--- src/rtl/onewire_pkg.sv ---
// 1-Wire slot engine package: command/state enums, µs timing tables and cycle-count helper.
// Overdrive tables are elaborated only when ONEWIRE_OVERDRIVE_EN is defined.
package onewire_pkg;

  typedef enum logic [1:0] {
    OW_RESET  = 2'd0,
    OW_WRITE0 = 2'd1,
    OW_WRITE1 = 2'd2,
    OW_READ   = 2'd3
  } ow_cmd_t;

  typedef enum logic [1:0] {
    ST_IDLE    = 2'd0,
    ST_LOW     = 2'd1,
    ST_RELEASE = 2'd2,
    ST_RECOVER = 2'd3
  } ow_state_t;

  typedef struct packed {
    int low;
    int smp;
    int slot;
    int rec;
  } ow_timing_t;

  localparam int STD_RST_LOW_US  = 480;
  localparam int STD_RST_SMP_US  = 550;
  localparam int STD_RST_SLOT_US = 960;
  localparam int STD_W0_LOW_US   = 60;
  localparam int STD_W1_LOW_US   = 6;
  localparam int STD_RD_LOW_US   = 6;
  localparam int STD_RD_SMP_US   = 15;
  localparam int STD_BIT_SLOT_US = 70;
  localparam int STD_REC_US      = 10;

`ifdef ONEWIRE_OVERDRIVE_EN
  localparam int OD_RST_LOW_US  = 70;
  localparam int OD_RST_SMP_US  = 78;
  localparam int OD_RST_SLOT_US = 118;
  localparam int OD_W0_LOW_US   = 8;
  localparam int OD_W1_LOW_US   = 1;
  localparam int OD_RD_LOW_US   = 1;
  localparam int OD_RD_SMP_US   = 2;
  localparam int OD_BIT_SLOT_US = 10;
  localparam int OD_REC_US      = 2;
`endif

  // Write slots carry smp=0; the engine never samples during them.
  function automatic ow_timing_t ow_us_std(input ow_cmd_t cmd);
    ow_timing_t us;
    case (cmd)
      OW_RESET:  us = '{STD_RST_LOW_US, STD_RST_SMP_US, STD_RST_SLOT_US, STD_REC_US};
      OW_WRITE0: us = '{STD_W0_LOW_US, 0, STD_BIT_SLOT_US, STD_REC_US};
      OW_WRITE1: us = '{STD_W1_LOW_US, 0, STD_BIT_SLOT_US, STD_REC_US};
      default:   us = '{STD_RD_LOW_US, STD_RD_SMP_US, STD_BIT_SLOT_US, STD_REC_US};
    endcase
    return us;
  endfunction

`ifdef ONEWIRE_OVERDRIVE_EN
  function automatic ow_timing_t ow_us_od(input ow_cmd_t cmd);
    ow_timing_t us;
    case (cmd)
      OW_RESET:  us = '{OD_RST_LOW_US, OD_RST_SMP_US, OD_RST_SLOT_US, OD_REC_US};
      OW_WRITE0: us = '{OD_W0_LOW_US, 0, OD_BIT_SLOT_US, OD_REC_US};
      OW_WRITE1: us = '{OD_W1_LOW_US, 0, OD_BIT_SLOT_US, OD_REC_US};
      default:   us = '{OD_RD_LOW_US, OD_RD_SMP_US, OD_BIT_SLOT_US, OD_REC_US};
    endcase
    return us;
  endfunction
`endif

  function automatic ow_timing_t ow_timing(input ow_cmd_t cmd, input logic od, input int clk_mhz);
    ow_timing_t us;
    ow_timing_t cyc;
    us = ow_us_std(cmd);
`ifdef ONEWIRE_OVERDRIVE_EN
    if (od) us = ow_us_od(cmd);
`else
    // Without overdrive support, od selects the standard table as well.
    if (od) us = ow_us_std(cmd);
`endif
    cyc = '{us.low * clk_mhz, us.smp * clk_mhz, us.slot * clk_mhz, us.rec * clk_mhz};
    return cyc;
  endfunction

endpackage

--- src/rtl/onewire_sync.sv ---
// Two-flop synchroniser for the raw 1-Wire line; resets to 1, the idle bus level.
module onewire_sync (
  input  logic clk,
  input  logic rst_n,
  input  logic d,
  output logic q
);

  logic meta_q, meta_d;
  logic sync_q, sync_d;

  always_comb begin
    meta_d = d;
    sync_d = meta_q;
  end

  always_ff @(posedge clk or negedge rst_n) begin
    if (!rst_n) begin
      meta_q <= 1'b1;
      sync_q <= 1'b1;
    end else begin
      meta_q <= meta_d;
      sync_q <= sync_d;
    end
  end

  assign q = sync_q;

endmodule

--- src/rtl/onewire_slot_engine.sv ---
// 1-Wire master slot generator: reset/presence, write-0, write-1 and read-bit slots.
// Defining ONEWIRE_OVERDRIVE_EN adds the od_mode input and overdrive timing.
//
// state      | meaning
// ST_IDLE    | waiting for start; bus released
// ST_LOW     | master pulls the bus low
// ST_RELEASE | bus released; RESET/READ sample point lies here
// ST_RECOVER | inter-slot recovery; done on the last cycle
module onewire_slot_engine
  import onewire_pkg::*;
#(
  parameter int CLK_MHZ = 27
) (
  input  logic       clk,
  input  logic       rst_n,
  input  logic       start,
  input  logic [1:0] cmd,
  input  logic       bus_in,
`ifdef ONEWIRE_OVERDRIVE_EN
  input  logic       od_mode,
`endif
  output logic       busy,
  output logic       drive_low,
  output logic       sample,
  output logic       presence,
  output logic       rx_bit,
  output logic       done
);

  localparam int CW = $clog2((STD_RST_SLOT_US + STD_REC_US) * CLK_MHZ + 1);

  // Terminal-count compare values, all resolved at elaboration.
  typedef struct packed {
    logic [CW-1:0] low_end;
    logic [CW-1:0] smp;
    logic [CW-1:0] slot_end;
    logic [CW-1:0] last;
  } tc_t;

  function automatic tc_t to_tc(input ow_timing_t t);
    tc_t tc;
    tc.low_end  = CW'(t.low - 1);
    tc.smp      = CW'(t.smp);
    tc.slot_end = CW'(t.slot - 1);
    tc.last     = CW'(t.slot + t.rec - 1);
    return tc;
  endfunction

  localparam tc_t TC_RST = to_tc(ow_timing(OW_RESET,  1'b0, CLK_MHZ));
  localparam tc_t TC_W0  = to_tc(ow_timing(OW_WRITE0, 1'b0, CLK_MHZ));
  localparam tc_t TC_W1  = to_tc(ow_timing(OW_WRITE1, 1'b0, CLK_MHZ));
  localparam tc_t TC_RD  = to_tc(ow_timing(OW_READ,   1'b0, CLK_MHZ));
`ifdef ONEWIRE_OVERDRIVE_EN
  localparam tc_t TC_OD_RST = to_tc(ow_timing(OW_RESET,  1'b1, CLK_MHZ));
  localparam tc_t TC_OD_W0  = to_tc(ow_timing(OW_WRITE0, 1'b1, CLK_MHZ));
  localparam tc_t TC_OD_W1  = to_tc(ow_timing(OW_WRITE1, 1'b1, CLK_MHZ));
  localparam tc_t TC_OD_RD  = to_tc(ow_timing(OW_READ,   1'b1, CLK_MHZ));
`endif

  ow_state_t     state_q, state_d;
  ow_cmd_t       cmd_q, cmd_d;
  logic [CW-1:0] t_q, t_d;
  logic          presence_q, presence_d;
  logic          rx_bit_q, rx_bit_d;
  logic          bus_sync;
  logic          has_smp;
  tc_t           tc;
`ifdef ONEWIRE_OVERDRIVE_EN
  logic          od_q, od_d;
`endif

  onewire_sync u_sync (
    .clk   (clk),
    .rst_n (rst_n),
    .d     (bus_in),
    .q     (bus_sync)
  );

  always_comb begin
    case (cmd_q)
      OW_RESET:  tc = TC_RST;
      OW_WRITE0: tc = TC_W0;
      OW_WRITE1: tc = TC_W1;
      default:   tc = TC_RD;
    endcase
`ifdef ONEWIRE_OVERDRIVE_EN
    if (od_q) begin
      case (cmd_q)
        OW_RESET:  tc = TC_OD_RST;
        OW_WRITE0: tc = TC_OD_W0;
        OW_WRITE1: tc = TC_OD_W1;
        default:   tc = TC_OD_RD;
      endcase
    end
`endif
  end

  assign has_smp = (cmd_q == OW_RESET) || (cmd_q == OW_READ);

  always_comb begin
    state_d    = state_q;
    cmd_d      = cmd_q;
    t_d        = t_q + CW'(1);
    presence_d = presence_q;
    rx_bit_d   = rx_bit_q;
    drive_low  = 1'b0;
    sample     = 1'b0;
    done       = 1'b0;
`ifdef ONEWIRE_OVERDRIVE_EN
    od_d       = od_q;
`endif
    case (state_q)
      ST_IDLE: begin
        t_d = '0;
        if (start) begin
          cmd_d   = ow_cmd_t'(cmd);
`ifdef ONEWIRE_OVERDRIVE_EN
          od_d    = od_mode;
`endif
          state_d = ST_LOW;
        end
      end
      ST_LOW: begin
        drive_low = 1'b1;
        if (t_q == tc.low_end) state_d = ST_RELEASE;
      end
      ST_RELEASE: begin
        if (has_smp && (t_q == tc.smp)) begin
          sample = 1'b1;
          if (cmd_q == OW_RESET) presence_d = ~bus_sync;
          else                   rx_bit_d   = bus_sync;
        end
        if (t_q == tc.slot_end) state_d = ST_RECOVER;
      end
      default: begin
        if (t_q == tc.last) begin
          done    = 1'b1;
          t_d     = '0;
          state_d = ST_IDLE;
        end
      end
    endcase
  end

  always_ff @(posedge clk or negedge rst_n) begin
    if (!rst_n) begin
      state_q    <= ST_IDLE;
      cmd_q      <= OW_RESET;
      t_q        <= '0;
      presence_q <= 1'b0;
      rx_bit_q   <= 1'b0;
`ifdef ONEWIRE_OVERDRIVE_EN
      od_q       <= 1'b0;
`endif
    end else begin
      state_q    <= state_d;
      cmd_q      <= cmd_d;
      t_q        <= t_d;
      presence_q <= presence_d;
      rx_bit_q   <= rx_bit_d;
`ifdef ONEWIRE_OVERDRIVE_EN
      od_q       <= od_d;
`endif
    end
  end

  assign busy     = (state_q != ST_IDLE);
  assign presence = presence_q;
  assign rx_bit   = rx_bit_q;

endmodule

--- config.mk ---
export PLATFORM = ihp-sg13g2
export DESIGN_NAME = onewire_slot_engine
export DESIGN_NICKNAME = d
export VERILOG_FILES = /design/src/rtl/onewire_pkg.sv /design/src/rtl/onewire_sync.sv /design/src/rtl/onewire_slot_engine.sv
export SDC_FILE = /design/constraint.sdc
export NUM_CORES = 1
export LEC_CHECK = 0
export ABC_AREA = 1
export BUFFER_PORTS_ARGS = -buffer_cell sg13g2_buf_1
export CAP_MARGIN = 25
export CORE_UTILIZATION = 55
export DETAILED_ROUTE_END_ITERATION = 7
export PLACE_DENSITY_LB_ADDON = 0.08
export SYNTH_ARGS = -nofsm -noshare
export SYNTH_HDL_FRONTEND = slang
export SYNTH_SLANG_ARGS = --single-unit
--- constraint.sdc ---
create_clock -name clk -period 3.7 [get_ports clk]
set_input_delay 0.555 -clock clk [delete_from_list [all_inputs] [get_ports clk]]
set_output_delay 0.555 -clock clk [all_outputs]
set_load 0.01 [all_outputs]
--- ihp-sg13g2_excerpts/config.mk ---
# Excerpt of ihp-sg13g2/config.mk
# The design's config.mk overrides what is set with ?=.
export DONT_USE_CELLS += \
sg13g2_lgcp_1 \
sg13g2_sighold \
sg13g2_slgcp_1 \
sg13g2_dfrbp_2
export IO_PLACER_V ?= Metal2
export IO_PLACER_H ?= Metal3
export MIN_ROUTING_LAYER    ?= Metal2
export MAX_ROUTING_LAYER    ?= Metal5
--- ihp-sg13g2_excerpts/tech.lef ---
# Excerpt of ihp-sg13g2/lef/sg13g2_tech.lef
LAYER Metal2
  TYPE ROUTING ;
  DIRECTION VERTICAL ;
  PITCH 0.48 ;
  WIDTH 0.20 ;
END Metal2
LAYER Metal3
  TYPE ROUTING ;
  DIRECTION HORIZONTAL ;
  PITCH 0.42 ;
  WIDTH 0.20 ;
END Metal3
LAYER Metal4
  TYPE ROUTING ;
  DIRECTION VERTICAL ;
  PITCH 0.48 ;
  WIDTH 0.20 ;
END Metal4
LAYER Metal5
  TYPE ROUTING ;
  DIRECTION HORIZONTAL ;
  PITCH 0.42 ;
  WIDTH 0.20 ;
END Metal5
# Excerpt of ihp-sg13g2/lef/sg13g2_stdcell.lef
SITE CoreSite
  CLASS CORE ;
  SIZE 0.48 BY 3.78 ;
END CoreSite
--- ihp-sg13g2_excerpts/setRC.tcl ---
# Excerpt of ihp-sg13g2/setRC.tcl
# Resistance in kohm and capacitance in pF, per um of wire. Final timing uses extracted values instead.
set_layer_rc -layer Metal2 -resistance 2.53519E-03 -capacitance 1.69121E-04
set_layer_rc -layer Metal3 -resistance 1.54329E-03 -capacitance 1.82832E-04
set_layer_rc -layer Metal4 -resistance 6.31424E-04 -capacitance 1.66454E-04
set_layer_rc -layer Metal5 -resistance 6.84051E-04 -capacitance 8.57431E-05
set_wire_rc -signal -resistance 2.07259E-03 -capacitance 1.73072E-04
set_wire_rc -clock -resistance 2.48603E-03 -capacitance 1.44812E-04
--- ihp-sg13g2_excerpts/cells.lib ---
/* An excerpt, not the whole library; the values are those that the flow read. It holds, for a
   selection of cell families, the type with the most instances after synthesis of the first run.
   Some cells of the worst setup path after synthesis of the first run are included. Some of that
   path's arcs have their delay table, with only the index points near the path's slews and loads.
   Further tables are examples, with their first few index points only. Everything else is left out.
   */
/* ihp-sg13g2/lib/sg13g2_stdcell_typ_1p20V_25C.lib */
library (sg13g2_stdcell_typ_1p20V_25C) {
  delay_model : table_lookup;
  capacitive_load_unit (1,pf);
  leakage_power_unit : "1pW";
  time_unit : "1ns";
  voltage_unit : "1V";
  nom_temperature : 25;
  nom_voltage : 1.2;
  operating_conditions (sg13g2_stdcell_typ_1p20V_25C) {
    process : 1;
    temperature : 25;
    voltage : 1.2;
  }
  lu_table_template (TIMING_DELAY_7x7ds1) {
    variable_1 : input_net_transition;
    variable_2 : total_output_net_capacitance;
  }
  power_lut_template (passive_POWER_7x1ds1) {
    variable_1 : input_transition_time;
  }
  cell (sg13g2_dfrbpq_1) {
    area : 48.9888;
    cell_leakage_power : 510.516;
    pin (Q) {
      direction : "output";
      function : "IQ";
      max_capacitance : 0.3;
      timing () {
        related_pin : "CLK";
        timing_sense : non_unate;
        timing_type : rising_edge;
        cell_fall (TIMING_DELAY_7x7ds1) {
          index_1 ("0.0186, 0.0966");
          index_2 ("0.001, 0.0234, 0.039");
          values ( \
            "0.154285, 0.209118, 0.243731", \
            "0.191894, 0.246853, 0.281603" \
          );
        }
      }
    }
    pin (CLK) {
      direction : "input";
      capacitance : 0.00276968;
      internal_power () {
        rise_power (passive_POWER_7x1ds1) {
          index_1 ("0.0186, 0.0966");
          values ( \
            "0.0110468, 0.0106605" \
          );
        }
      }
    }
    pin (D) {
      direction : "input";
      capacitance : 0.00141962;
    }
    pin (RESET_B) {
      direction : "input";
      capacitance : 0.00508666;
    }
    ff (IQ,IQN) {
      clear : "RESET_B'";
      clocked_on : "CLK";
      next_state : "D";
    }
  }
  cell (sg13g2_inv_1) {
    area : 5.4432;
    cell_leakage_power : 63.0032;
    pin (Y) {
      direction : "output";
      function : "!(A)";
      max_capacitance : 0.3;
    }
    pin (A) {
      direction : "input";
      capacitance : 0.00286745;
    }
  }
  cell (sg13g2_inv_2) {
    area : 7.2576;
    pin (Y) {
      direction : "output";
      function : "!(A)";
      max_capacitance : 0.6;
      timing () {
        related_pin : "A";
        timing_sense : negative_unate;
        timing_type : combinational;
        cell_fall (TIMING_DELAY_7x7ds1) {
          index_1 ("0.0966, 0.174");
          index_2 ("0.001, 0.0468");
          values ( \
            "0.0342181, 0.117249", \
            "0.0429622, 0.15119" \
          );
        }
      }
    }
    pin (A) {
      direction : "input";
      capacitance : 0.00567488;
    }
  }
  cell (sg13g2_mux2_1) {
    area : 18.144;
    pin (X) {
      direction : "output";
      function : "(!S*A0)+(S*A1)";
      max_capacitance : 0.3;
      timing () {
        related_pin : "A1";
        timing_sense : positive_unate;
        timing_type : combinational;
        cell_rise (TIMING_DELAY_7x7ds1) {
          index_1 ("0.0186, 0.0966, 0.174");
          index_2 ("0.001, 0.0234");
          values ( \
            "0.0739772, 0.147182", \
            "0.10688, 0.181721", \
            "0.128941, 0.206308" \
          );
        }
      }
    }
    pin (A0) {
      direction : "input";
      capacitance : 0.00278055;
    }
    pin (A1) {
      direction : "input";
      capacitance : 0.00288461;
    }
    pin (S) {
      direction : "input";
      capacitance : 0.00505031;
    }
  }
  cell (sg13g2_nand2_1) {
    area : 7.2576;
    cell_leakage_power : 81.2456;
    pin (Y) {
      direction : "output";
      function : "!(A*B)";
      max_capacitance : 0.3;
      timing () {
        related_pin : "B";
        timing_sense : negative_unate;
        timing_type : combinational;
        cell_fall (TIMING_DELAY_7x7ds1) {
          index_1 ("0.0186, 0.0966, 0.174");
          index_2 ("0.001, 0.0234");
          values ( \
            "0.0350609, 0.128175", \
            "0.0596944, 0.16506", \
            "0.0739712, 0.196359" \
          );
        }
      }
    }
    pin (A) {
      direction : "input";
      capacitance : 0.00288593;
    }
    pin (B) {
      direction : "input";
      capacitance : 0.00297812;
    }
  }
  cell (sg13g2_nor2_1) {
    area : 7.2576;
    cell_leakage_power : 82.9235;
    pin (Y) {
      direction : "output";
      function : "!(A+B)";
      max_capacitance : 0.3;
    }
    pin (A) {
      direction : "input";
      capacitance : 0.00304068;
    }
    pin (B) {
      direction : "input";
      capacitance : 0.00291906;
    }
  }
  cell (sg13g2_nor2_2) {
    area : 10.8864;
    pin (Y) {
      direction : "output";
      function : "!(A+B)";
      max_capacitance : 0.3;
      timing () {
        related_pin : "A";
        timing_sense : negative_unate;
        timing_type : combinational;
        cell_rise (TIMING_DELAY_7x7ds1) {
          index_1 ("0.0186, 0.0966");
          index_2 ("0.001, 0.0234, 0.039");
          values ( \
            "0.0393946, 0.106203, 0.15156", \
            "0.0627281, 0.136898, 0.183051" \
          );
        }
      }
    }
    pin (A) {
      direction : "input";
      capacitance : 0.00580332;
    }
    pin (B) {
      direction : "input";
      capacitance : 0.00560432;
    }
  }
  cell (sg13g2_nor3_1) {
    area : 9.072;
    pin (Y) {
      direction : "output";
      function : "!(A+B+C)";
      max_capacitance : 0.3;
      timing () {
        related_pin : "C";
        timing_sense : negative_unate;
        timing_type : combinational;
        cell_rise (TIMING_DELAY_7x7ds1) {
          index_1 ("0.0186, 0.0966");
          index_2 ("0.001, 0.0234");
          values ( \
            "0.05497, 0.255903", \
            "0.079928, 0.28532" \
          );
        }
      }
    }
    pin (A) {
      direction : "input";
      capacitance : 0.00301098;
    }
    pin (B) {
      direction : "input";
      capacitance : 0.00302226;
    }
    pin (C) {
      direction : "input";
      capacitance : 0.00289876;
    }
  }
}
=== Yosys cells after proc, flatten, opt, wreduce, memory -nomap -nowiden ===
Index checks and enable logic that the tools add are counted.

* Reduce and logical (&&, ||, !) cells: 12
* Add/sub/neg operators: 1
* Multiplexer cells: 13
* Bitwise gates (word level): 2
* Equal/unequal tests: 12

{| class="wikitable"
|+ Operator list
! kind !! number
|-
| $pmux W59 S3 || 1
|-
| $eq A15 B15 Y1 || 4
|-
| $pmux W15 S2 || 1
|-
| $add A15 B1 Y15 const B || 1
|-
| $mux W15 || 1
|-
| $mux W2 || 4
|-
| $eq A2 B2 Y1 const B || 3
|-
| $ne A2 B2 Y1 const B || 3
|-
| $pmux W2 S3 || 1
|-
| $reduce_and A3 Y1 || 2
|-
| $mux W1 || 5
|-
| $eq A2 B1 Y1 const B || 2
|-
| $logic_not A2 Y1 || 2
|-
| $reduce_and A4 Y1 || 1
|-
| $reduce_bool A4 Y1 || 1
|-
| $reduce_or A3 Y1 || 1
|-
| $not A1 Y1 || 2
|-
| $reduce_and A2 Y1 || 1
|-
| $reduce_bool A2 Y1 || 1
|-
| $reduce_or A2 Y1 || 1
|-
| $logic_and A1 B1 Y1 || 1
|-
| $logic_or A1 B1 Y1 || 1
|}

* Output and inout port bits: 6
* Word-level logic and storage cells: 47
* Input bits: 6
* Bits in registers: 23

=== Logic depth before layout (Yosys ltp) ===
Gate-level depths: netlist of the first run.

* Word-level depth: 6
* Mapped depth: 10

=== Cells and area by module ===
Synthesis of the first run repeated with hierarchy kept, for this count alone.

* Cell total of the unflattened synthesis: 177
* Area, all modules: 2,398.6 µm²

{| class="wikitable"
|+ By module, submodules not included
! module !! times used !! cells an instance !! seq. area each (µm²) !! area each (µm²)
|-
| onewire_slot_engine || 1 || 173 || 1,028.8 || 2,286.1
|-
| onewire_sync || 1 || 4 || 98.0 || 112.5
|}

=== Worst setup path before layout of the first run ===
No wires, ideal clock.

* Path kind: reg-to-output
* Start: reg cmd_q[1]
* End: out sample
* Data arrival time: 870 ps
* Cell stages (with the launch flop): 7
* Path slack: 2,275 ps
* Required time: 3,145 ps
* Buffers on the path: 0
* Cell sequence: dfrbpq_1 -> nor2_2 -> inv_2 -> nor2b_1 -> mux2_1 -> nand2_1 -> nor3_1

* Cells in the longest elaborated chain, start to end: 6
* Elaborated cells on any way between the ends: 10
* Classes of those cells: 4 x eq/ne; 3 x mux; 3 x reduce/logical

{| class="wikitable"
|+ Ends and longest elaborated chain
! item !! line !! source
|-
| start: declaration || onewire_slot_engine.sv:61 || <nowiki>ow_cmd_t cmd_q, cmd_d;</nowiki>
|-
| start signal: assignment || onewire_slot_engine.sv:157 || <nowiki>cmd_q <= cmd_d;</nowiki>
|-
| $eq A2 B2 Y1 (tied with other cells) || onewire_slot_engine.sv:80 || <nowiki>case (cmd_q)</nowiki>
|-
| $pmux W59 S3 || onewire_slot_engine.sv:80 ||
|-
| $eq A15 B15 Y1 || onewire_slot_engine.sv:128 || <nowiki>if (has_smp && (t_q == tc.smp)) begin</nowiki>
|-
| $logic_and A1 B1 Y1 * || onewire_slot_engine.sv:128 ||
|-
| $mux W1 * || onewire_slot_engine.sv:128 ||
|-
| $mux W1 * || onewire_slot_engine.sv:112 || <nowiki>case (state_q)</nowiki>
|-
| end: declaration || onewire_slot_engine.sv:24 || <nowiki>output logic sample,</nowiki>
|}

Mark *: on every way between the ends. The rest lies on a longest branch, timed or not.

=== Final worst setup path of the first run ===
Ends and elaborated chain as after synthesis.

=== Cells and area after synthesis of the first run, for the excerpt's cell types ===
{| class="wikitable"
|+ Instances and area
! cell type !! number !! total area (µm²)
|-
| nor2_1 || 31 || 225.0
|-
| dfrbpq_1 || 23 || 1,126.7
|-
| inv_1 || 23 || 125.2
|-
| nor3_1 || 20 || 181.4
|-
| nand2_1 || 14 || 101.6
|-
| mux2_1 || 2 || 36.3
|-
| nor2_2 || 2 || 21.8
|-
| inv_2 || 2 || 14.5
|-
| other types (13) || 51 || 518.8
|-
| all cells || 168 || 2,351.3
|}

=== Worst setup path after synthesis of the first run, arc by arc ===
No wires, ideal clock.

* Path kind: reg-to-output
* Launch clock arrival: 0.0000 ns

{| class="wikitable"
|+ Arc by arc
! cell type !! arc !! edges !! input slew (ns) !! load capacitance (pF) !! arc delay (ns)
|-
| dfrbpq_1 || CLK -> Q || rise -> fall || 0.0000 || 0.0180 || 0.1870
|-
| nor2_2 || A -> Y || fall -> rise || 0.0633 || 0.0322 || 0.1496
|-
| inv_2 || A -> Y || rise -> fall || 0.1499 || 0.0203 || 0.0826
|-
| nor2b_1 || A -> Y || fall -> rise || 0.0594 || 0.0059 || 0.0779
|-
| mux2_1 || A1 -> X || rise -> rise || 0.0742 || 0.0031 || 0.1044
|-
| nand2_1 || B -> Y || rise -> fall || 0.0344 || 0.0028 || 0.0478
|-
| nor3_1 || C -> Y || fall -> rise || 0.0351 || 0.0188 || 0.2209
|}

* Data arrival time: 0.8702 ns
* Required time: 3.1450 ns
* Path slack: 2.2748 ns

==> results of run 1 <==
[cell type report]
cell class,count,area [µm²],share of cell area
Sequential cell,23,1130,0.447
Multi-Input combinational cell,120,1090,0.431
Inverter,25,140,0.0555
Clock buffer,5,45.4,0.0180
Clock inverter,1,5.44,0.00216
Timing Repair Buffer,16,116,0.0461
[cells by family after synthesis]
kind of cell	after synthesis	synth area share
AOI/OAI and AO/OA	15	0.0601
xor gates and xnor gates	1	0.00617
buffers and inverters	25	0.0594
DFF	23	0.479
muxes	2	0.0154
and+or+nand+nor	102	0.380
[flip-flops by register name, indices dropped and copies added (netlist names)]
name           cells
t_q               15
cmd_q              2
state_q            2
presence           1
rx_bit             1
u_sync.meta_q      1
u_sync.q           1
[power by group through the flow]
stage / combinational [mW] / clock [mW] / sequential [mW]
after floorplan: 0.0000843 / 0 / 0.331
after global placement: 0.00474 / 0 / 0.331
after detailed placement: 0.00500 / 0 / 0.331
after CTS: 0.00501 / 0.0806 / 0.325
after global routing: 0.00566 / 0.0897 / 0.324
final: 0.00485 / 0.0758 / 0.325
[critical path: cells and delay by family, from the launching register on]
kind	cells	cell delay, ns
buffers and inverters	3	0.42
and+or+nand+nor	4	0.42
DFF	1	0.24
muxes	1	0.11
[path summary, 6_finish.rpt]
path,startpoint,endpoint,slack (ns),cells after the start
setup / recovery,cmd_q[1],sample,1.77,8
hold / removal,u_sync.meta_q,u_sync.q,0.21,0
setup reg to reg,cmd_q[1],t_q[10],2.18,12
hold reg to reg,u_sync.meta_q,u_sync.q,0.21,0
max in group asynchronous,rst_n,t_q[2],2.65,3
min in group asynchronous,rst_n,t_q[13],0.57,1
[stage by stage]
| step | area, µm² | worst slack, ns | std cells |
|---|---|---|---|
| after detailed placement | 2470 | 2.00 | 184 |
| final | 2520 | 1.77 | 190 |
| after global placement | 2470 | 2.07 | 184 |
| after global routing | 2520 | 1.59 | 190 |
| after CTS | 2520 | 1.77 | 190 |
| after floorplan | 2350 | 2.27 | 168 |
[placed cells by master (no fill, tap or decap), drive strengths merged]
| cell type | n |
|---|---|
| a21oi | 7 |
| nor3 | 22 |
| inv | 26 |
| xnor2 | 1 |
| nor4 | 5 |
| o21ai | 5 |
| nand2 | 17 |
| a22oi | 3 |
| buf | 21 |
| nor2 | 33 |
| dfrbpq | 23 |
| nand4 | 4 |
| nand3 | 10 |
| nor2b | 7 |
| nand2b | 4 |
| mux2 | 2 |
[Yosys cell counts, drive strengths merged]
| library cell | number | area, µm² |
|---|---|---|
| nand4 | 4 | 43.5 |
| a22oi | 3 | 32.5 |
| a21oi | 7 | 63.5 |
| nor2b | 7 | 67.1 |
| nand2 | 17 | 134 |
| nor2 | 33 | 247 |
| inv | 25 | 140 |
| mux2 | 2 | 36.3 |
| nand3 | 10 | 90.7 |
| nand2b | 4 | 41.7 |
| nor3 | 22 | 214 |
| nor4 | 5 | 54.4 |
| xnor2 | 1 | 14.5 |
| dfrbpq | 23 | 1130 |
| o21ai | 5 | 45.4 |
[routing by layer]
metal,share of wire,up-vias,wire length [µm],global-route usage
Metal5,0.0088,-,34,0
Metal2,0.52,497,2020,0.163
Metal4,0.038,4,149,0
Metal3,0.43,35,1670,0.0976
Metal1,-,618,-,-
==> flow_metrics.tcl, run 1 <==
set metrics [dict create \
    path_class "flip-flop to primary output" \
    grt_start_max_net_pins 9 \
    cts-buffers-inserted 5 \
    finalSetupTns_ns 0 \
    dp_hpwl_mm 3.13 \
    syn_to_final_growth_pct 7.10 \
    cts.sinks 23 \
    wirelength_mm 3.88 \
    critPathSlowestCell "dfrbpq_1" \
    syn_inst 168 \
    final.min_clock_period_ns 1.93 \
    combPwrFrac 0.012 \
    setup_viol 0 \
    cts_buffer_depth 2 \
    worstPathRequired_ns 3.14 \
    initial_core_util 0.600 \
    drtIter0Drc 93 \
    maxSlewHeadroom 0.867 \
    report.final.slew_viol_count 0 \
    cap_violations 0 \
    synth_nets 174 \
    period_share 0.521 \
    die_w_um 100 \
    cts-resized-gates 0 \
    vias_per_cell 6.07 \
    dieHeight_um 100 \
    grt_usage 0.0632 \
    io_pins 12 \
    drive_gt1_frac 0.0842 \
    gp_congestion 0.449 \
    rsz0062_at_grt "no" \
    ant_nets 0 \
    postLayoutCoreUtil 0.643 \
    first_pass_iters 4 \
    drc 0 \
    syn_avg_cell_area_um2 14.0 \
    seqPwrFrac 0.801 \
    grt_antenna_before_repair 0 \
    path_cells "nor2_2 > buf_1 > inv_2 > nor2b_1 > mux2_1 > nand2_1 > nor3_1 > buf_1" \
    cts.clk_slew.worst_paths_ns 0.06 \
    num_antenna_cells 0 \
    p_leak_nw 94.4 \
    netlist_area_mm2 0.00235 \
    power.share.switching 0.127 \
    fanout_violations 0 \
    powerDensity_mw_per_mm2 161 \
    yosysUniqueCellTypes 21 \
    dieArea_mm2 0.0101 \
    first_global_vias 1203 \
    grt_pass1_wl_mm 6.86 \
    p_switching_mw 0.0517 \
    gr-total-overflow 0 \
    path_max_fanout 8 \
    cp_data_arrival_time_ns 1.37 \
    clock_latency_ns 0.19 \
    clock.fmax_mhz 519 \
    outcome "finished, final reports clean" \
    rows 16 \
    coreArea_mm2 0.00392 \
    port_buffers 11 \
    critPathCaptureType "primary output" \
    peakVddDrop_mv 0.794 \
    slowest_delay_ns 0.24 \
    tightest_slew_ns 0.334 \
    cts_root_buf "buf_2" \
    h-tree-depth 2 \
    yosys_warnings 1 \
    cpMostUsedCell "buf_1" \
    hold_viol_final 0 \
    synth-seq-cells 23 \
    worstSetupStartpointType "flip-flop" \
    hp-class "flip-flop to flip-flop" \
    filler_cell_count 218 \
    cts_setup_buffers 0 \
    seq_area_frac_synth 0.479 \
    clockPowerShare 0.187 \
    internal_power_mw 0.354 \
    hold_ws_ns 0.210 \
    hold_buffers 0 \
    vias 1154 \
    wl_per_cell_um 20.4 \
    power_mw 0.406 \
    cts_tree "done" \
    nNetsFinal 197 \
    fin_skew_ns 0.00716 \
    tap_cells 0 \
]
No activity file was read; power rests on OpenSTA's default activity.
==> run 2: changes to the inputs <==
--- a/config.mk
+++ b/config.mk
@@ -8,7 +8,7 @@
 export ABC_AREA = 1
 export BUFFER_PORTS_ARGS = -buffer_cell sg13g2_buf_1
 export CAP_MARGIN = 25
-export CORE_UTILIZATION = 55
+export CORE_UTILIZATION = 53
 export DETAILED_ROUTE_END_ITERATION = 7
 export PLACE_DENSITY_LB_ADDON = 0.08
 export SYNTH_ARGS = -nofsm -noshare
==> constraint.sdc (replaced) <==
create_clock -name clk -period 1.7 [get_ports clk]
set_input_delay 0.255 -clock clk [delete_from_list [all_inputs] [get_ports clk]]
set_output_delay 0.255 -clock clk [all_outputs]
set_load 0.01 [all_outputs]
==> flow_metrics.tcl, run 2 (synthesis gave the netlist of run 1 again) <==
set metrics [dict create \
    peakVddDrop_mv 2.46 \
    syn_to_final_growth_pct 9.72 \
    filler_cell_count 229 \
    clock.fmax_mhz 627 \
    vias 1175 \
    first_global_vias 1160 \
    die_w_um 102 \
    tap_cells 0 \
    cts.clk_slew.worst_paths_ns 0.07 \
    setup_viol 0 \
    hold_viol_final 0 \
    cpMostUsedCell "nor2_2" \
    clock_latency_ns 0.20 \
    slowest_delay_ns 0.23 \
    hold_ws_ns 0.156 \
    reg.largest.list "t_q x15, cmd_q x2, state_q x2" \
    grt_pass1_wl_mm 6.80 \
    nNetsFinal 203 \
    dieArea_mm2 0.0103 \
    ant_nets 0 \
    use_metal4 0.00188 \
    h-tree-depth 2 \
    final.min_clock_period_ns 1.59 \
    wl_per_cell_um 20.9 \
    fanout_violations 0 \
    gp_congestion 0.467 \
    critPathCaptureType "primary output" \
    cap_violations 0 \
    first_pass_iters 4 \
    stdcell_count 196 \
    gr-usage-metal3 0.0919 \
    port_buffers 11 \
    maxSlewHeadroom 0.869 \
    dpl_worst_slack_ns 0.0951 \
    tightest_slew_ns 0.329 \
    path_cells "nor2_2 > buf_2 > xnor2_1 > nor4_2 > nand4_1 > nor2_2 > buf_1" \
    regMostFlops "t_q" \
    gr-total-overflow 0 \
    drtIter0Drc 85 \
    final_common_cell "nor2_1" \
    crit_family "simple AND/OR/NAND/NOR gates" \
    grt_usage 0.0585 \
    powerDensity_mw_per_mm2 344 \
    finalWorstSetupSlack_ns 0.106 \
    wirelength_mm 4.09 \
    path_max_fanout 6 \
    drc 0 \
    drive_gt1_frac 0.102 \
    p_leak_nw 116 \
    initial_core_util 0.552 \
    io_pins 12 \
    grt_antenna_before_repair 0 \
    dieHeight_um 102 \
    report.final.slew_viol_count 0 \
    dp.cells 184 \
    cts_tree "done" \
    dp_hpwl_mm 3.14 \
    layout_common_cells "nor2_1 (30), inv_1 (24), dfrbpq_1 (22)" \
    cts.sinks 23 \
    cp.buffers_inverters 2 \
    rows 17 \
    hold_buffers 0 \
    vias_per_cell 5.99 \
    cts-buffers-inserted 5 \
    grt.metal2_usage 0.148 \
    largest_reg_flops 15 \
    path_class "flip-flop to primary output" \
    coreArea_mm2 0.00426 \
    cts_buffer_depth 2 \
    outcome "finished, final reports clean" \
    period_share 0.938 \
    worstPathRequired_ns 1.44 \
    num_antenna_cells 0 \
    cts_root_buf "buf_2" \
    grt_start_max_net_pins 9 \
    cp_data_arrival_time_ns 1.34 \
    worstSetupStartpointType "flip-flop" \
    hp-class "primary input to flip-flop" \
    grt.busiest_layer "Metal2" \
    critPathSlowestCell "dfrbpq_2" \
    fin_skew_ns 0.0102 \
]
-- run 2: path summary, 6_finish.rpt --
kind,startpoint,to,slack [ns],cells after the start
worst max-delay path,cmd_q[1],done,0.11,7
worst min-delay path,bus_in,u_sync.meta_q,0.16,2
worst max register to register,cmd_q[1],t_q[2],0.19,10
worst min register to register,u_sync.meta_q,u_sync.q,0.21,0
max in group asynchronous,rst_n,t_q[7],0.92,3
min in group asynchronous,rst_n,t_q[11],0.32,1
-- run 2: stage by stage --
| step | setup TNS [ns] | utilization | total power, mW | cell area, µm² |
|---|---|---|---|---|
| 2_1_floorplan | 0 | - | 0.721 | 2350 |
| 3_3_place_gp | 0 | 0.580 | 0.731 | 2470 |
| 3_5_place_dp | 0 | 0.580 | 0.731 | 2470 |
| 4_1_cts | 0 | 0.594 | 0.893 | 2530 |
| 5_1_grt | -0.0387 | 0.606 | 0.912 | 2580 |
| 6_report | 0 | 0.606 | 0.888 | 2580 |
-- run 2: cell type report --
type / count / area [µm²] / area share
sequential: 23 / 1130 / 0.437
multi-input combinational: 120 / 1100 / 0.426
clock buffer: 5 / 45.4 / 0.0176
clock inverter: 1 / 5.44 / 0.00211
timing repair buffer: 22 / 161 / 0.0626
inverter: 25 / 140 / 0.0541
-- run 2: where the power goes --
| group | internal [mW] | switching [mW] | total [mW] |
|---|---|---|---|
| logic | 0.00284 | 0.00786 | 0.0107 |
| clock network | 0.0606 | 0.109 | 0.170 |
| registers | 0.707 | 0.000653 | 0.708 |
| total | 0.771 | 0.118 | 0.888 |
-- run 2: what timing repair did --
action / in CTS / in global routing
gates resized for setup: 1 / 3
endpoints found under the setup margin: 1 / 10
setup buffers: 0 / 6
pin swaps: 1 / 3
endpoints found under the hold margin: 0 / 0
-- run 2: per-layer routing --
layer	vias up	wire length, µm
Metal4	4	130
Metal5	-	19
Metal2	508	2170
Metal3	35	1780
Metal1	628	-
==> run 3: changes to the inputs <==
--- a/config.mk
+++ b/config.mk
@@ -10,7 +10,9 @@
 export CAP_MARGIN = 25
 export CORE_UTILIZATION = 53
 export DETAILED_ROUTE_END_ITERATION = 7
-export PLACE_DENSITY_LB_ADDON = 0.08
+export GPL_ROUTABILITY_DRIVEN = 1
+export PLACE_DENSITY = 0.77
 export SYNTH_ARGS = -nofsm -noshare
 export SYNTH_HDL_FRONTEND = slang
+export SYNTH_HIERARCHICAL = 1
 export SYNTH_SLANG_ARGS = --single-unit
==> flow_metrics.tcl, run 3 <==
set metrics [dict create \
    outcome "finished, final reports clean" \
    cap_violations 0 \
    die_w_um 102 \
    place_area_mm2 0.00251 \
    synth_common_cells "nor2_1 (32), inv_1 (27), dfrbpq_1 (23), nor3_1 (23), nand2_1 (16)" \
    power.share.switching 0.140 \
    dieHeight_um 102 \
    dp.cells 193 \
    hold_viol_final 0 \
    nNetsFinal 210 \
    coreArea_mm2 0.00429 \
    gp_congestion 0.487 \
    final_common_cell "nor2_1" \
    vias 1299 \
    stdcell_area_mm2 0.00263 \
    period_share 0.923 \
    finalSetupTns_ns 0 \
    slowest_delay_ns 0.23 \
    multi_input_area_mm2 0.00111 \
    finalWorstSetupSlack_ns 0.132 \
    port_buffers 11 \
    final.min_clock_period_ns 1.57 \
    hp-class "primary input to flip-flop" \
    cpMostUsedCell "nor2_1" \
    first_global_vias 1264 \
    dp_hpwl_mm 3.61 \
    cts_root_buf "buf_2" \
    ff_latch_area_mm2 0.00113 \
    p_switching_mw 0.125 \
    largest_reg_flops 15 \
    yosys_warnings 4 \
    io_pins 12 \
    fin_skew_ns 0.00635 \
    yosysUniqueCellTypes 21 \
    synth_nets 183 \
    dpl_worst_slack_ns 0.161 \
    critPathSlowestCell "dfrbpq_1" \
    cts-buffers-inserted 5 \
    fanout_violations 0 \
    initial_core_util 0.559 \
    worstSetupStartpointType "flip-flop" \
    clockPowerShare 0.197 \
    cts_tree "done" \
    path_cells "nor2_2 > buf_8 > inv_2 > nor2_1 > nor2_1 > and3_1 > nand4_1 > nor2_1 > buf_1" \
    maxSlewHeadroom 0.861 \
    peakVddDrop_mv 3.11 \
    syn_to_final_growth_pct 9.61 \
    critPathCaptureType "primary output" \
    postLayoutCoreUtil 0.613 \
    gr-total-overflow 0 \
    power_mw 0.896 \
    num_antenna_cells 0 \
    layout_common_cells "nor2_1 (32), inv_1 (28), dfrbpq_1 (23)" \
    rows 17 \
    netlist_area_mm2 0.00240 \
    tightest_slew_ns 0.349 \
    dieArea_mm2 0.0105 \
    grt_pass1_wl_mm 7.66 \
    seqPwrFrac 0.789 \
    synth_top_area_frac 0.470 \
    drive_gt1_frac 0.103 \
    drtIter0Drc 125 \
    wirelength_mm 4.60 \
    syn_inst 177 \
    cts.clk_slew.worst_paths_ns 0.07 \
    cts.sinks 23 \
    path_class "flip-flop to primary output" \
    clock_latency_ns 0.20 \
    hold_ws_ns 0.159 \
    ant_nets 0 \
    cp_data_arrival_time_ns 1.31 \
    grt_start_max_net_pins 9 \
    cts_buffer_depth 2 \
    synthTopCellsByArea "dfrbpq_1 (47%), nor2_1 (9.7%), nor3_1 (8.7%)" \
    grt_antenna_before_repair 0 \
    wl_per_cell_um 22.6 \
    hold_buffers 0 \
    synth.largest_area_cell "dfrbpq_1" \
    p_leak_nw 112 \
    combPwrFrac 0.014 \
    reg.largest.list "t_q x15, cmd_q x2, state_q x2" \
    syn_avg_cell_area_um2 13.6 \
    report.final.slew_viol_count 0 \
    clock.fmax_mhz 638 \
    first_pass_iters 4 \
    synth-seq-cells 23 \
    powerDensity_mw_per_mm2 341 \
    drc 0 \
    h-tree-depth 2 \
    path_max_fanout 7 \
    worstPathRequired_ns 1.44 \
    seq_area_frac_synth 0.470 \
    tap_cells 0 \
    filler_cell_count 250 \
    yosys.cell_count.top_type "nor2_1" \
    rsz0062_at_grt "no" \
    stdcell_count 203 \
    regMostFlops "t_q" \
    internal_power_mw 0.770 \
    grt_usage 0.0655 \
    ys_dominant_reg_cell "dfrbpq_1" \
    vias_per_cell 6.40 \
    setup_viol 0 \
]
[run 3: cell count changes in the layout (fill, tap and decap cells not counted), moves of 3 or more]
cell     change
nand3_1      -3
nor2b_1      -4
o21ai_1      +3
inv_1        +4
[run 3: layer usage]
layer | up-vias | track usage | wire length (µm)
Metal1 | 652 | - | -
Metal2 | 598 | 0.175 | 2370
Metal3 | 47 | 0.0976 | 1970
Metal4 | 2 | 0 | 241
Metal5 | - | 0 | 14
[run 3: path summary, 6_finish.rpt]
kind	slack [ns]	cells past startpoint	endpoint	startpoint
max	0.13	9	done	cmd_q[1]
min	0.16	2	u_sync/meta_q	bus_in
max reg2reg	0.18	12	t_q[10]	cmd_q[1]
min reg2reg	0.20	0	u_sync/q	u_sync/meta_q
max in group asynchronous	1.12	2	rx_bit	rst_n
min in group asynchronous	0.27	1	cmd_q[1]	rst_n
[run 3: critical path, delay by kind of cell, from the launching register on]
| kind | cells | cell delay [ns] |
|---|---|---|
| simple gates | 6 | 0.62 |
| buf+inv | 3 | 0.28 |
| flops | 1 | 0.23 |
[run 3: logic make-up after synthesis]
kind of cell	after synthesis	share of synthesized area
and+or+nand+nor	102	0.370
buffers and inverters	31	0.0734
DFF	23	0.470
AOI/OAI and AO/OA	19	0.0733
xor gates and xnor gates	1	0.00605
muxes	1	0.00756
[run 3: power by group through the flow]
| stage | Combinational [mW] | Sequential, mW | Clock (mW) |
|---|---|---|---|
| 6_report | 0.0125 | 0.706 | 0.177 |
| 5_1_grt | 0.0141 | 0.704 | 0.201 |
| 4_1_cts | 0.0128 | 0.706 | 0.179 |
| 3_5_place_dp | 0.0127 | 0.720 | 0 |
| 3_3_place_gp | 0.0122 | 0.720 | 0 |
| 2_1_floorplan | 0.00101 | 0.720 | 0 |
[run 3: repair_timing]
item | in CTS | in global routing
setup endpoints to repair | 0 | 10
gates resized for setup | 0 | 2
setup buffers | 0 | 4
[run 3: layout make-up]
class | instances | area share
clock inverter | 1 | 0.00207
inverter | 31 | 0.0669
sequential | 23 | 0.429
multi-input combinational | 123 | 0.424
timing repair buffer | 20 | 0.0614
clock buffer | 5 | 0.0173
